### src/rtl/unstriping_if.sv
// Lane-side and merged-stream signals of the two-lane unstriper.
//   master : the receive front end (drives lane_0/lane_1 and their valids,
//            observes the merged stream and status)
//   slave  : the unstriper itself
// Ports (all on clk_2f):
//   lane_0/valid_0   even stream positions
//   lane_1/valid_1   odd stream positions
//   data_out/valid_out merged, registered output word
//   sel              lane expected next (0 = lane_0)
//   fill_0/fill_1    per-lane FIFO occupancy
//   overflow_0/_1    sticky word-dropped flags
interface unstriping_if #(
    parameter int DATA_W = 32,
    parameter int ADDR_W = 2
);
    logic [DATA_W-1:0] lane_0;
    logic              valid_0;
    logic [DATA_W-1:0] lane_1;
    logic              valid_1;
    logic [DATA_W-1:0] data_out;
    logic              valid_out;
    logic              sel;
    logic [ADDR_W:0]   fill_0;
    logic [ADDR_W:0]   fill_1;
    logic              overflow_0;
    logic              overflow_1;

    modport master (
        output lane_0, valid_0, lane_1, valid_1,
        input  data_out, valid_out, sel, fill_0, fill_1, overflow_0, overflow_1
    );

    modport slave (
        input  lane_0, valid_0, lane_1, valid_1,
        output data_out, valid_out, sel, fill_0, fill_1, overflow_0, overflow_1
    );
endinterface

### src/rtl/unstriping.sv
// Two-lane unstriper: re-merges words striped across lane_0 (even positions)
// and lane_1 (odd positions) into one ordered stream. Each lane is buffered
// in a small FIFO so skew and bursts are absorbed; the read side strictly
// alternates lanes starting with lane_0 and stalls rather than skipping.
// Ports:
//   clk_2f  single clock, rising edge
//   reset   synchronous, active-high; flushes both FIFOs and clears flags
//   bus     unstriping_if.slave (lane inputs, merged output, status)
module unstriping #(
    parameter int DATA_W     = 32,
    parameter int FIFO_DEPTH = 4,
    parameter int ADDR_W     = 2
) (
    input  logic         clk_2f,
    input  logic         reset,
    unstriping_if.slave  bus
);

    localparam logic [ADDR_W:0]   FULL_CNT = (ADDR_W+1)'(FIFO_DEPTH);
    localparam logic [ADDR_W-1:0] PTR_ONE  = ADDR_W'(1);
    localparam logic [ADDR_W:0]   CNT_ONE  = (ADDR_W+1)'(1);

    // Lane FIFO storage. Not reset: pointers and counts define validity.
    logic [DATA_W-1:0] mem_0_q [FIFO_DEPTH];
    logic [DATA_W-1:0] mem_1_q [FIFO_DEPTH];

    logic [ADDR_W-1:0] wr_ptr_0_q, wr_ptr_0_d;
    logic [ADDR_W-1:0] rd_ptr_0_q, rd_ptr_0_d;
    logic [ADDR_W-1:0] wr_ptr_1_q, wr_ptr_1_d;
    logic [ADDR_W-1:0] rd_ptr_1_q, rd_ptr_1_d;
    logic [ADDR_W:0]   fill_0_q, fill_0_d;
    logic [ADDR_W:0]   fill_1_q, fill_1_d;
    logic              ovf_0_q, ovf_0_d;
    logic              ovf_1_q, ovf_1_d;
    logic              sel_q, sel_d;
    logic [DATA_W-1:0] data_out_q, data_out_d;
    logic              valid_out_q, valid_out_d;

    logic pop_0, pop_1;
    logic push_0, push_1;

    // Pops look only at registered occupancy, so a word written this edge
    // cannot be read until the next one (no write-to-read bypass).
    always_comb begin
        pop_0 = (sel_q == 1'b0) && (fill_0_q != '0);
        pop_1 = (sel_q == 1'b1) && (fill_1_q != '0);
    end

    // A full FIFO being popped this cycle still has room for the write.
    always_comb begin
        push_0 = bus.valid_0 && ((fill_0_q != FULL_CNT) || pop_0);
        push_1 = bus.valid_1 && ((fill_1_q != FULL_CNT) || pop_1);
    end

    always_comb begin
        wr_ptr_0_d = wr_ptr_0_q;
        rd_ptr_0_d = rd_ptr_0_q;
        fill_0_d   = fill_0_q;
        ovf_0_d    = ovf_0_q;

        if (push_0) begin
            wr_ptr_0_d = wr_ptr_0_q + PTR_ONE;
        end
        if (pop_0) begin
            rd_ptr_0_d = rd_ptr_0_q + PTR_ONE;
        end
        if (push_0 && !pop_0) begin
            fill_0_d = fill_0_q + CNT_ONE;
        end else if (pop_0 && !push_0) begin
            fill_0_d = fill_0_q - CNT_ONE;
        end
        if (bus.valid_0 && !push_0) begin
            ovf_0_d = 1'b1;
        end
    end

    always_comb begin
        wr_ptr_1_d = wr_ptr_1_q;
        rd_ptr_1_d = rd_ptr_1_q;
        fill_1_d   = fill_1_q;
        ovf_1_d    = ovf_1_q;

        if (push_1) begin
            wr_ptr_1_d = wr_ptr_1_q + PTR_ONE;
        end
        if (pop_1) begin
            rd_ptr_1_d = rd_ptr_1_q + PTR_ONE;
        end
        if (push_1 && !pop_1) begin
            fill_1_d = fill_1_q + CNT_ONE;
        end else if (pop_1 && !push_1) begin
            fill_1_d = fill_1_q - CNT_ONE;
        end
        if (bus.valid_1 && !push_1) begin
            ovf_1_d = 1'b1;
        end
    end

    // Merge: only the lane named by sel may be read; if it is empty the
    // output idles even when the other lane has data, keeping stream order.
    always_comb begin
        data_out_d  = '0;
        valid_out_d = 1'b0;
        sel_d       = sel_q;

        if (pop_0) begin
            data_out_d  = mem_0_q[rd_ptr_0_q];
            valid_out_d = 1'b1;
            sel_d       = 1'b1;
        end else if (pop_1) begin
            data_out_d  = mem_1_q[rd_ptr_1_q];
            valid_out_d = 1'b1;
            sel_d       = 1'b0;
        end
    end

    always_ff @(posedge clk_2f) begin
        if (push_0) begin
            mem_0_q[wr_ptr_0_q] <= bus.lane_0;
        end
        if (push_1) begin
            mem_1_q[wr_ptr_1_q] <= bus.lane_1;
        end
    end

    always_ff @(posedge clk_2f) begin
        if (reset) begin
            wr_ptr_0_q  <= '0;
            rd_ptr_0_q  <= '0;
            wr_ptr_1_q  <= '0;
            rd_ptr_1_q  <= '0;
            fill_0_q    <= '0;
            fill_1_q    <= '0;
            ovf_0_q     <= 1'b0;
            ovf_1_q     <= 1'b0;
            sel_q       <= 1'b0;
            data_out_q  <= '0;
            valid_out_q <= 1'b0;
        end else begin
            wr_ptr_0_q  <= wr_ptr_0_d;
            rd_ptr_0_q  <= rd_ptr_0_d;
            wr_ptr_1_q  <= wr_ptr_1_d;
            rd_ptr_1_q  <= rd_ptr_1_d;
            fill_0_q    <= fill_0_d;
            fill_1_q    <= fill_1_d;
            ovf_0_q     <= ovf_0_d;
            ovf_1_q     <= ovf_1_d;
            sel_q       <= sel_d;
            data_out_q  <= data_out_d;
            valid_out_q <= valid_out_d;
        end
    end

    assign bus.data_out   = data_out_q;
    assign bus.valid_out  = valid_out_q;
    assign bus.sel        = sel_q;
    assign bus.fill_0     = fill_0_q;
    assign bus.fill_1     = fill_1_q;
    assign bus.overflow_0 = ovf_0_q;
    assign bus.overflow_1 = ovf_1_q;

endmodule

### src/flat_wrapper.sv
// flat-port wrapper written by rule: the top's interface ports become plain ports
module unstriping_flat 
#(
    parameter int DATA_W     = 32,
    parameter int FIFO_DEPTH = 4,
    parameter int ADDR_W     = 2
)
  (clk_2f, reset, bus_lane_0, bus_valid_0, bus_lane_1, bus_valid_1, bus_data_out, bus_valid_out, bus_sel, bus_fill_0, bus_fill_1, bus_overflow_0, bus_overflow_1);
  unstriping_if #(.DATA_W(DATA_W), .ADDR_W(ADDR_W)) bus_i ();
  input  logic clk_2f;
  input  logic reset;
  input wire logic [$bits(bus_i.lane_0)-1:0] bus_lane_0;
  input wire logic [$bits(bus_i.valid_0)-1:0] bus_valid_0;
  input wire logic [$bits(bus_i.lane_1)-1:0] bus_lane_1;
  input wire logic [$bits(bus_i.valid_1)-1:0] bus_valid_1;
  output wire logic [$bits(bus_i.data_out)-1:0] bus_data_out;
  output wire logic [$bits(bus_i.valid_out)-1:0] bus_valid_out;
  output wire logic [$bits(bus_i.sel)-1:0] bus_sel;
  output wire logic [$bits(bus_i.fill_0)-1:0] bus_fill_0;
  output wire logic [$bits(bus_i.fill_1)-1:0] bus_fill_1;
  output wire logic [$bits(bus_i.overflow_0)-1:0] bus_overflow_0;
  output wire logic [$bits(bus_i.overflow_1)-1:0] bus_overflow_1;
  assign bus_i.lane_0 = bus_lane_0;
  assign bus_i.valid_0 = bus_valid_0;
  assign bus_i.lane_1 = bus_lane_1;
  assign bus_i.valid_1 = bus_valid_1;
  assign bus_data_out = bus_i.data_out;
  assign bus_valid_out = bus_i.valid_out;
  assign bus_sel = bus_i.sel;
  assign bus_fill_0 = bus_i.fill_0;
  assign bus_fill_1 = bus_i.fill_1;
  assign bus_overflow_0 = bus_i.overflow_0;
  assign bus_overflow_1 = bus_i.overflow_1;
  unstriping #(.DATA_W(DATA_W), .FIFO_DEPTH(FIFO_DEPTH), .ADDR_W(ADDR_W)) u_core (.clk_2f(clk_2f), .reset(reset), .bus(bus_i));
endmodule
### config.mk
export PLATFORM = ihp-sg13g2
export DESIGN_NAME = unstriping_flat
export DESIGN_NICKNAME = d
export VERILOG_FILES = /design/src/rtl/unstriping_if.sv /design/src/rtl/unstriping.sv /design/src/flat_wrapper.sv
export SDC_FILE = /design/constraint.sdc
export NUM_CORES = 1
export LEC_CHECK = 0
export BUFFER_PORTS_ARGS = -buffer_cell sg13g2_buf_2
export CORE_AREA = 30 30 299 302
export CTS_BUF_LIST = sg13g2_buf_16
export DETAILED_ROUTE_END_ITERATION = 8
export DIE_AREA = 0 0 329 332
export SLEW_MARGIN = 20
export SYNTH_ARGS = -nofsm -noshare
export SYNTH_HDL_FRONTEND = slang
export SYNTH_SLANG_ARGS = --single-unit
### constraint.sdc
create_clock -name clk_2f -period 2 [get_ports clk_2f]
set_input_delay 0.4 -clock clk_2f [delete_from_list [all_inputs] [get_ports clk_2f]]
set_output_delay 0.4 -clock clk_2f [all_outputs]
set_load 0.02 [all_outputs]
Word-level counts from Yosys, hierarchy flattened

Memories as Yosys holds them, arrays and structs flattened. A register that Yosys moved wholly into a read port is not among the register bits.
Cells that the tools add are included.

Bitwise operators: 1
$add $sub $neg: 8
Reductions and logical operators: 21
Muxes and demuxes: 18
Eq/ne operators: 2

Operator list:

| kind                | number |
|---|---|
| $mux 32             | 2 |
| $mux 3              | 4 |
| $logic_and 1x1->1   | 10 |
| $add 2x1->2 const B | 4 |
| $mux 1              | 8 |
| $mux 2              | 4 |
| $add 3x1->3 const B | 2 |
| $ne 3x3->1 const B  | 2 |
| $reduce_bool 2->1   | 3 |
| $reduce_bool 3->1   | 2 |
| $sub 3x1->3 const B | 2 |
| $logic_not 1->1     | 4 |
| $logic_or 1x1->1    | 2 |
| $not 1->1           | 1 |

RAM bits: 256
Register bits after elaboration: 50
Output and inout port bits: 42
Input bits: 68
Memories kept: 2
Logic and storage cells: 63

Memory list:

| name           | depth | width | rd ports | clocked after Yosys merged registers in | wr ports | RTL line         | text |
|---|---|---|---|---|---|---|---|
| u_core.mem_0_q | 4     | 32    | 1        | 1                                       | 1        | unstriping.sv:24 | `logic [DATA_W-1:0] mem_0_q [FIFO_DEPTH];` |
| u_core.mem_1_q | 4     | 32    | 1        | 1                                       | 1        | unstriping.sv:25 | `logic [DATA_W-1:0] mem_1_q [FIFO_DEPTH];` |

Logic depth before layout (Yosys ltp)

Gate-level depths: netlist of the first run.

Depth in word-level cells: 8
Mapped depth: 8
Gate-level depth less buffers: 4

Least setup slack after synthesis of the first run

OpenSTA, ideal clock, no wires.

Kind: input port to flip-flop
Start: input bus_valid_0
End: memory u_core.mem_0_q[3][10]
Data arrival time: 1.160 ns
Library setup time: 0.122 ns
Buffers on the path: 3
Slack: 0.718 ns
Cell stages on the path: 6
Required time: 1.878 ns
Path through: buf_2 > o21ai_1 > buf_4 > nor3_2 > buf_8 > mux2_1

Longest elaborated chain between the ends: 3

RTL lines:

| what                         | RTL line           | text |
|---|---|---|
| start: declaration           | flat_wrapper.sv:13 | `input wire logic [$bits(bus_i.valid_0)-1:0] bus_valid_0;` |
| $logic_and 1x1->1            | unstriping.sv:51   | `push_0 = bus.valid_0 && ((fill_0_q != FULL_CNT) \|\| pop_0);` |
| $mux 1                       | unstriping.sv:118  | `if (push_0) begin` |
| $mux 1 (not written as such) | unstriping.sv:119  | `mem_0_q[wr_ptr_0_q] <= bus.lane_0;` |
| end: declaration             | unstriping.sv:24   |  |

No other way between the ends.

Worst setup path after layout of the first run

Start: register u_core.fill_1_q[2], in the netlist u_core.bus.fill_1[2]
End: memory u_core.mem_1_q[0][14]

Longest elaborated chain between the ends: 6
Elaborated cells between the ends (all ways): 7
Classes of those cells: eq/ne (1); mux (2); reduce/logical (4)

RTL lines:

| what                           | RTL line          | text |
|---|---|---|
| start: declaration             | unstriping.sv:32  | `logic [ADDR_W:0] fill_1_q, fill_1_d;` |
| start signal: assignment       | unstriping.sv:145 | `fill_1_q <= fill_1_d;` |
| $reduce_bool 3->1              | unstriping.sv:46  | `pop_1 = (sel_q == 1'b1) && (fill_1_q != '0);` |
| $logic_and 1x1->1              | unstriping.sv:46  |  |
| $logic_or 1x1->1 *             | unstriping.sv:52  | `push_1 = bus.valid_1 && ((fill_1_q != FULL_CNT) \|\| pop_1);` |
| $logic_and 1x1->1 *            | unstriping.sv:52  |  |
| $mux 1 *                       | unstriping.sv:121 | `if (push_1) begin` |
| $mux 1 (not written as such) * | unstriping.sv:122 | `mem_1_q[wr_ptr_1_q] <= bus.lane_1;` |
| end: declaration               | unstriping.sv:25  |  |

Mark *: on every way between the ends. The rest lies on a longest branch, timed or not.

==> results.json, run 1 <==
{
  "status": "finished clean",
  "grt_pass1_wl_mm": 65.4,
  "initial_utilization": 0.347,
  "period_share": 0.781,
  "cp_slowest_cell": "o21ai_1",
  "crit_start": "u_core.bus.fill_1[2]",
  "power.density_mw_per_mm2": 614,
  "clk_pin_slew_ns": 0.02,
  "hold_viol_final": 0,
  "crit_path_max_incr_delay_ns": 0.33,
  "pre_cts_slack_ns": 0.290,
  "cp_max_fo": 8,
  "fin_hold_ws_ns": 0.283,
  "clk_latency_ns": 0.27,
  "crit_buf_inv": 1,
  "area_delta_synth_final_pct": 21.0,
  "worst_pin_slew_ns": 0.388,
  "grt_max_degree": 9,
  "drt_wl_total_mm": 43.6,
  "cp.arrival_ns": 1.71,
  "pwr-share-seq": 0.598,
  "syn_area_mm2": 0.0250,
  "total_power_mw": 18.5,
  "reg2reg_setup_slack_ns": 0.44,
  "worstSetupEndpointType": "flip-flop",
  "r2r-end": "u_core.mem_1_q[0][14]",
  "critPathKind": "flip-flop to flip-flop",
  "firstDrtPassIters": 4,
  "layout_common_cells": "dfrbpq_1 (310), tiehi (310), mux2_1 (252)",
  "dr.first_iter.drc_count": 236,
  "slew_headroom": 0.845,
  "max_freq_ghz": 0.640,
  "path_delay_family": "simple AND/OR/NAND/NOR gates",
  "holdPathStages": 2,
  "hpwl_mm": 33.5,
  "post-route-min-period_ns": 1.56,
  "antenna_found_initial": 1,
  "switching_power_mw": 3.10,
  "cts.sink_count": 310,
  "setup_ws_ns": 0.439,
  "routed_via_density": 5.48,
  "gp_congestion": 0.500,
  "power_frac_clock": 0.291,
  "min_to": "u_core.bus.overflow_0",
  "ctsResizeCount": 0,
  "htreeDepth": 3,
  "grt_pass1_vias": 8707,
  "syn-mean-instance-area_um2": 27.9,
  "setup-tns-final_ns": 0,
  "numPortBuffers": 109,
  "ctsHoldBuffers": 0,
  "drive_gt1_frac": 0.149,
  "placed_area_mm2": 0.0280,
  "root_buffer": "buf_16",
  "fillers": 4135,
  "switching_share": 0.167,
  "rsz0062_at_grt": "no",
  "maxCapViolations": 0,
  "postLayoutCellArea_mm2": 0.0302,
  "cts-buffers-inserted": 48,
  "drv_fanout": 0,
  "ys_ff_latch": 310,
  "io_pins": 110,
  "synth_cell_types": 35,
  "comb_power_share": 0.110,
  "die_w_um": 329,
  "drc_errors": 0,
  "nNetsFinal": 1450,
  "cp-start-kind": "flip-flop",
  "min_path_type": "flip-flop to flip-flop",
  "reg2reg_from": "u_core.bus.fill_1[2]",
  "row_count": 71,
  "skew_ns": 0.00570,
  "ys.flop_type": "dfrbpq_1",
  "internal_power_mw": 15.4,
  "setup_viol": 0,
  "cts_buffer_depth": 3,
  "grt_use_total": 0.0522,
  "final_max_slew_viol_count": 0,
  "ant_nets": 0,
  "peakVddDrop_v": 0.00778,
  "cts_tree": "built",
  "r2r_cells": 5,
  "postCtsSetupRepairBufs": 0,
  "core_area_mm2": 0.0720,
  "die-area_mm2": 0.109,
  "grt_overflow": 0,
  "tapCellCount": 0,
  "p_leak_nw": 2820,
  "n_antenna_cell": 0,
  "yosysSeqAreaShare": 0.608,
  "die_h_um": 332,
  "min_from": "u_core.bus.overflow_0",
  "post_drt_wl_per_cell_um": 31.6,
  "via_count": 7572,
  "yosysWarningCount": 1,
  "postSynthCellCount": 894,
  "cp_cell_sequence": "nand2b_2, o21ai_1, nand3b_1, buf_1, mux2_1",
  "worst_ep_required_time_ns": 2.15
}
[tightest hold or removal path, cell delays in order (launching register included)]
cell,delay (ns)
dfrbpq_1,0.17
a21oi_1,0.05
nor2_1,0.03
[registers in the layout (all words and copies together) (netlist names), 2 cells and up, named ones only]
signal,cells
u_core.wr_ptr_0_q,2
u_core.mem_1_q,128
u_core.bus.fill_0,3
u_core.wr_ptr_1_q,2
u_core.rd_ptr_0_q,2
u_core.rd_ptr_1_q,2
u_core.bus.data_out,32
u_core.mem_0_q,128
u_core.bus.fill_1,3
[power by group through the flow]
stage	registers, mW	logic [mW]	clock network [mW]
2_1_floorplan	11.0	1.66	0
5_1_grt	11.2	2.24	5.68
3_3_place_gp	11.1	2.02	0
6_report	11.1	2.04	5.40
4_1_cts	11.1	2.07	5.47
3_5_place_dp	11.2	2.04	0
[worst max-delay path by stage]
stage	to	cells past startpoint	slack (ns)
floorplan	u_core.mem_0_q[3][10]	6	0.72
global route	u_core.mem_1_q[0][16]	5	0.33
finish	u_core.mem_1_q[0][14]	5	0.44
detailed placement	u_core.mem_1_q[3][28]	5	0.29
global placement	u_core.mem_1_q[3][25]	5	0.31
CTS	u_core.mem_1_q[0][13]	5	0.41
[synthesized netlist by cell type, drive strengths merged (2+ instances only)]
| master | instances | area, µm² |
|---|---|---|
| o21ai | 42 | 381 |
| nor3 | 11 | 136 |
| and2 | 3 | 27.2 |
| nor2b | 6 | 54.4 |
| nor2 | 20 | 145 |
| nand3 | 2 | 18.1 |
| or2 | 4 | 39.9 |
| nand2 | 35 | 254 |
| mux4 | 64 | 2440 |
| mux2 | 256 | 4650 |
| nand2b | 4 | 41.7 |
| nand3b | 4 | 50.8 |
| inv | 41 | 225 |
| a21oi | 11 | 99.8 |
| xnor2 | 4 | 58.1 |
| buf | 64 | 982 |
| or3 | 3 | 41.7 |
| xor2 | 4 | 58.1 |
| dfrbpq | 310 | 15200 |
[area by class of cell]
class,count,area [µm²],share of cell area
clock buffer,49,2220,0.0736
inverter,41,225,0.00745
multi-input combinational,478,8560,0.284
timing repair buffer,193,1740,0.0576
sequential,310,15200,0.503
tie,310,2250,0.0745
clock inverter,1,7.26,0.000240
[logic make-up after synthesis]
| logic type | count (synthesis) | share of synthesized area |
|---|---|---|
| mux | 320 | 0.284 |
| xor+xnor | 8 | 0.00465 |
| other cells | 1 | 0.000291 |
| simple gates | 94 | 0.0334 |
| flops | 310 | 0.608 |
| compound gates | 56 | 0.0208 |
| buf+inv | 105 | 0.0483 |
[metrics by stage]
stage,utilization,cells
final,0.419,1382
after CTS,0.419,1382
after floorplan,-,1203
after global placement,0.388,1332
after detailed placement,0.388,1332
after global routing,0.419,1382
[routing by layer]
layer,wire length [µm],track usage
Metal2,23000,0.121
Metal3,20400,0.0907
Metal4,198,0
Metal5,0,0
(Power assumes the default switching activity.)
==> run 2, diff against run 1 <==
==> constraint.sdc (replaced) <==
create_clock -name clk_2f -period 1.51 [get_ports clk_2f]
set_input_delay 0.302 -clock clk_2f [delete_from_list [all_inputs] [get_ports clk_2f]]
set_output_delay 0.302 -clock clk_2f [all_outputs]
set_load 0.02 [all_outputs]
==> results.json, run 2 (synthesized netlist as in run 1, its figures left out) <==
{
  "postCtsSetupRepairBufs": 0,
  "path_delay_family": "buffers and inverters",
  "final_max_slew_viol_count": 0,
  "r2r_cells": 7,
  "row_count": 71,
  "cp_slowest_cell": "dfrbpq_1",
  "clk_pin_slew_ns": 0.03,
  "htreeDepth": 3,
  "firstDrtPassIters": 4,
  "ctsResizeCount": 0,
  "cp-start-kind": "flip-flop",
  "cp_max_fo": 8,
  "clk_latency_ns": 0.27,
  "crit_path_max_incr_delay_ns": 0.25,
  "status": "finished clean",
  "holdPathStages": 2,
  "die_h_um": 332,
  "ant_nets": 0,
  "layout_common_cells": "dfrbpq_1 (310), tiehi (310), mux2_1 (252)",
  "postLayoutCellArea_mm2": 0.0304,
  "cts.sink_count": 310,
  "gp_congestion": 0.497,
  "antenna_found_initial": 0,
  "slew_headroom": 0.865,
  "initial_utilization": 0.347,
  "cts_buffer_depth": 3,
  "reg2reg_from": "u_core.bus.sel",
  "routed_via_density": 5.49,
  "fin_hold_ws_ns": 0.239,
  "skew_ns": 0.00480,
  "grt_overflow": 0,
  "grt_use_total": 0.0523,
  "numPortBuffers": 109,
  "r2r-end": "u_core.mem_1_q[3][31]",
  "ctsHoldBuffers": 0,
  "drc_errors": 0,
  "n_antenna_cell": 0,
  "p_leak_nw": 2820,
  "cts-buffers-inserted": 48,
  "drv_fanout": 0,
  "worstSetupEndpointType": "flip-flop",
  "crit_top_cell": "buf_1",
  "max_freq_ghz": 0.725,
  "setup-tns-final_ns": 0,
  "area_delta_synth_final_pct": 21.7,
  "power.density_mw_per_mm2": 809,
  "grt_pass1_wl_mm": 65.7,
  "post_drt_wl_per_cell_um": 31.6,
  "period_share": 0.913,
  "critPathKind": "flip-flop to flip-flop",
  "switching_power_mw": 4.12,
  "nNetsFinal": 1455,
  "grt_pass1_vias": 8786,
  "cts_tree": "built",
  "io_pins": 110,
  "post-route-min-period_ns": 1.38,
  "cp.arrival_ns": 1.52,
  "dr.first_iter.drc_count": 295,
  "internal_power_mw": 20.4,
  "via_count": 7620,
  "drt_wl_total_mm": 43.9,
  "fillers": 4112,
  "maxCapViolations": 0,
  "min_to": "u_core.bus.fill_0[1]",
  "tapCellCount": 0,
  "die_w_um": 329,
  "comb_power_share": 0.112,
  "worst_ep_required_time_ns": 1.65,
  "grt_max_degree": 9,
  "worst_pin_slew_ns": 0.339,
  "min_from": "reset",
  "hpwl_mm": 33.2,
  "switching_share": 0.168,
  "rsz0062_at_grt": "no",
  "crit_buf_inv": 3,
  "pwr-share-seq": 0.597,
  "setup_viol": 0,
  "hold_viol_final": 0,
  "power_frac_clock": 0.291,
  "peakVddDrop_v": 0.0102,
  "drive_gt1_frac": 0.158,
  "cp_cell_sequence": "or2_2, o21ai_1, buf_1, nor3_2, buf_1, buf_2, mux2_2",
  "min_path_type": "input pin to flip-flop",
  "placed_area_mm2": 0.0281,
  "root_buffer": "buf_16",
  "reg2reg_setup_slack_ns": 0.13,
  "die-area_mm2": 0.109,
  "core_area_mm2": 0.0720
}
==> run 2: cell types whose count changed in the layout (fill, tap and decap cells not counted) <==
cell | previous run | this run
buf_1 | 52 | 45
buf_4 | 7 | 13
buf_8 | 3 | 9
nor2b_1 | 6 | 5
nor2b_2 | 0 | 1
==> run 2: power by group through the flow <==
stage / combinational (mW) / sequential, mW / clock, mW
6_report: 2.75 / 14.7 / 7.15
5_1_grt: 3.00 / 14.9 / 7.53
4_1_cts: 2.78 / 14.7 / 7.25
3_5_place_dp: 2.75 / 14.8 / 0
3_3_place_gp: 2.72 / 14.7 / 0
2_1_floorplan: 2.20 / 14.5 / 0
==> run 2: area by class of cell <==
type	instances	area [µm²]	share of cell area
timing repair buffer	198	1920	0.0631
clock inverter	1	7.26	0.000239
inverter	41	225	0.00741
tie	310	2250	0.0741
multi-input combinational	478	8560	0.282
clock buffer	49	2220	0.0732
sequential	310	15200	0.500
==> run 2: worst max-delay path by stage <==
stage / from / endpoint / slack, ns / cells past startpoint
5_1_grt: u_core.bus.sel / u_core.mem_1_q[0][12] / 0.008 / 6
3_3_place_gp: bus_valid_1 / u_core.mem_1_q[2][31] / 0.07 / 6
4_1_cts: u_core.bus.fill_0[0] / u_core.mem_0_q[0][10] / 0.10 / 6
6_report: u_core.bus.sel / u_core.mem_1_q[3][31] / 0.13 / 7
3_5_place_dp: bus_valid_1 / u_core.mem_1_q[2][31] / 0.08 / 6
2_1_floorplan: u_core.bus.fill_1[0] / u_core.mem_1_q[3][10] / 0.25 / 7
==> run 2: through the flow <==
| stage | util | std cells | total power, mW | setup WS (ns) |
|---|---|---|---|---|
| 4_1_cts | 0.422 | 1387 | 24.7 | 0.103 |
| 3_3_place_gp | 0.391 | 1337 | 17.4 | 0.0742 |
| 6_report | 0.422 | 1387 | 24.6 | 0.132 |
| 5_1_grt | 0.422 | 1387 | 25.4 | 0.00819 |
| 2_1_floorplan | - | 1203 | 16.7 | 0.255 |
| 3_5_place_dp | 0.391 | 1337 | 17.5 | 0.0778 |
==> run 2: routing by layer <==
layer   part of all wire  track usage  vias up  routed length [µm]
Metal1                 -            -     4193                   -
Metal3              0.46       0.0893       16               20200
Metal5                 0            0        -                   0
Metal4            0.0018            0        0                  81
Metal2              0.54        0.123     3411               23600
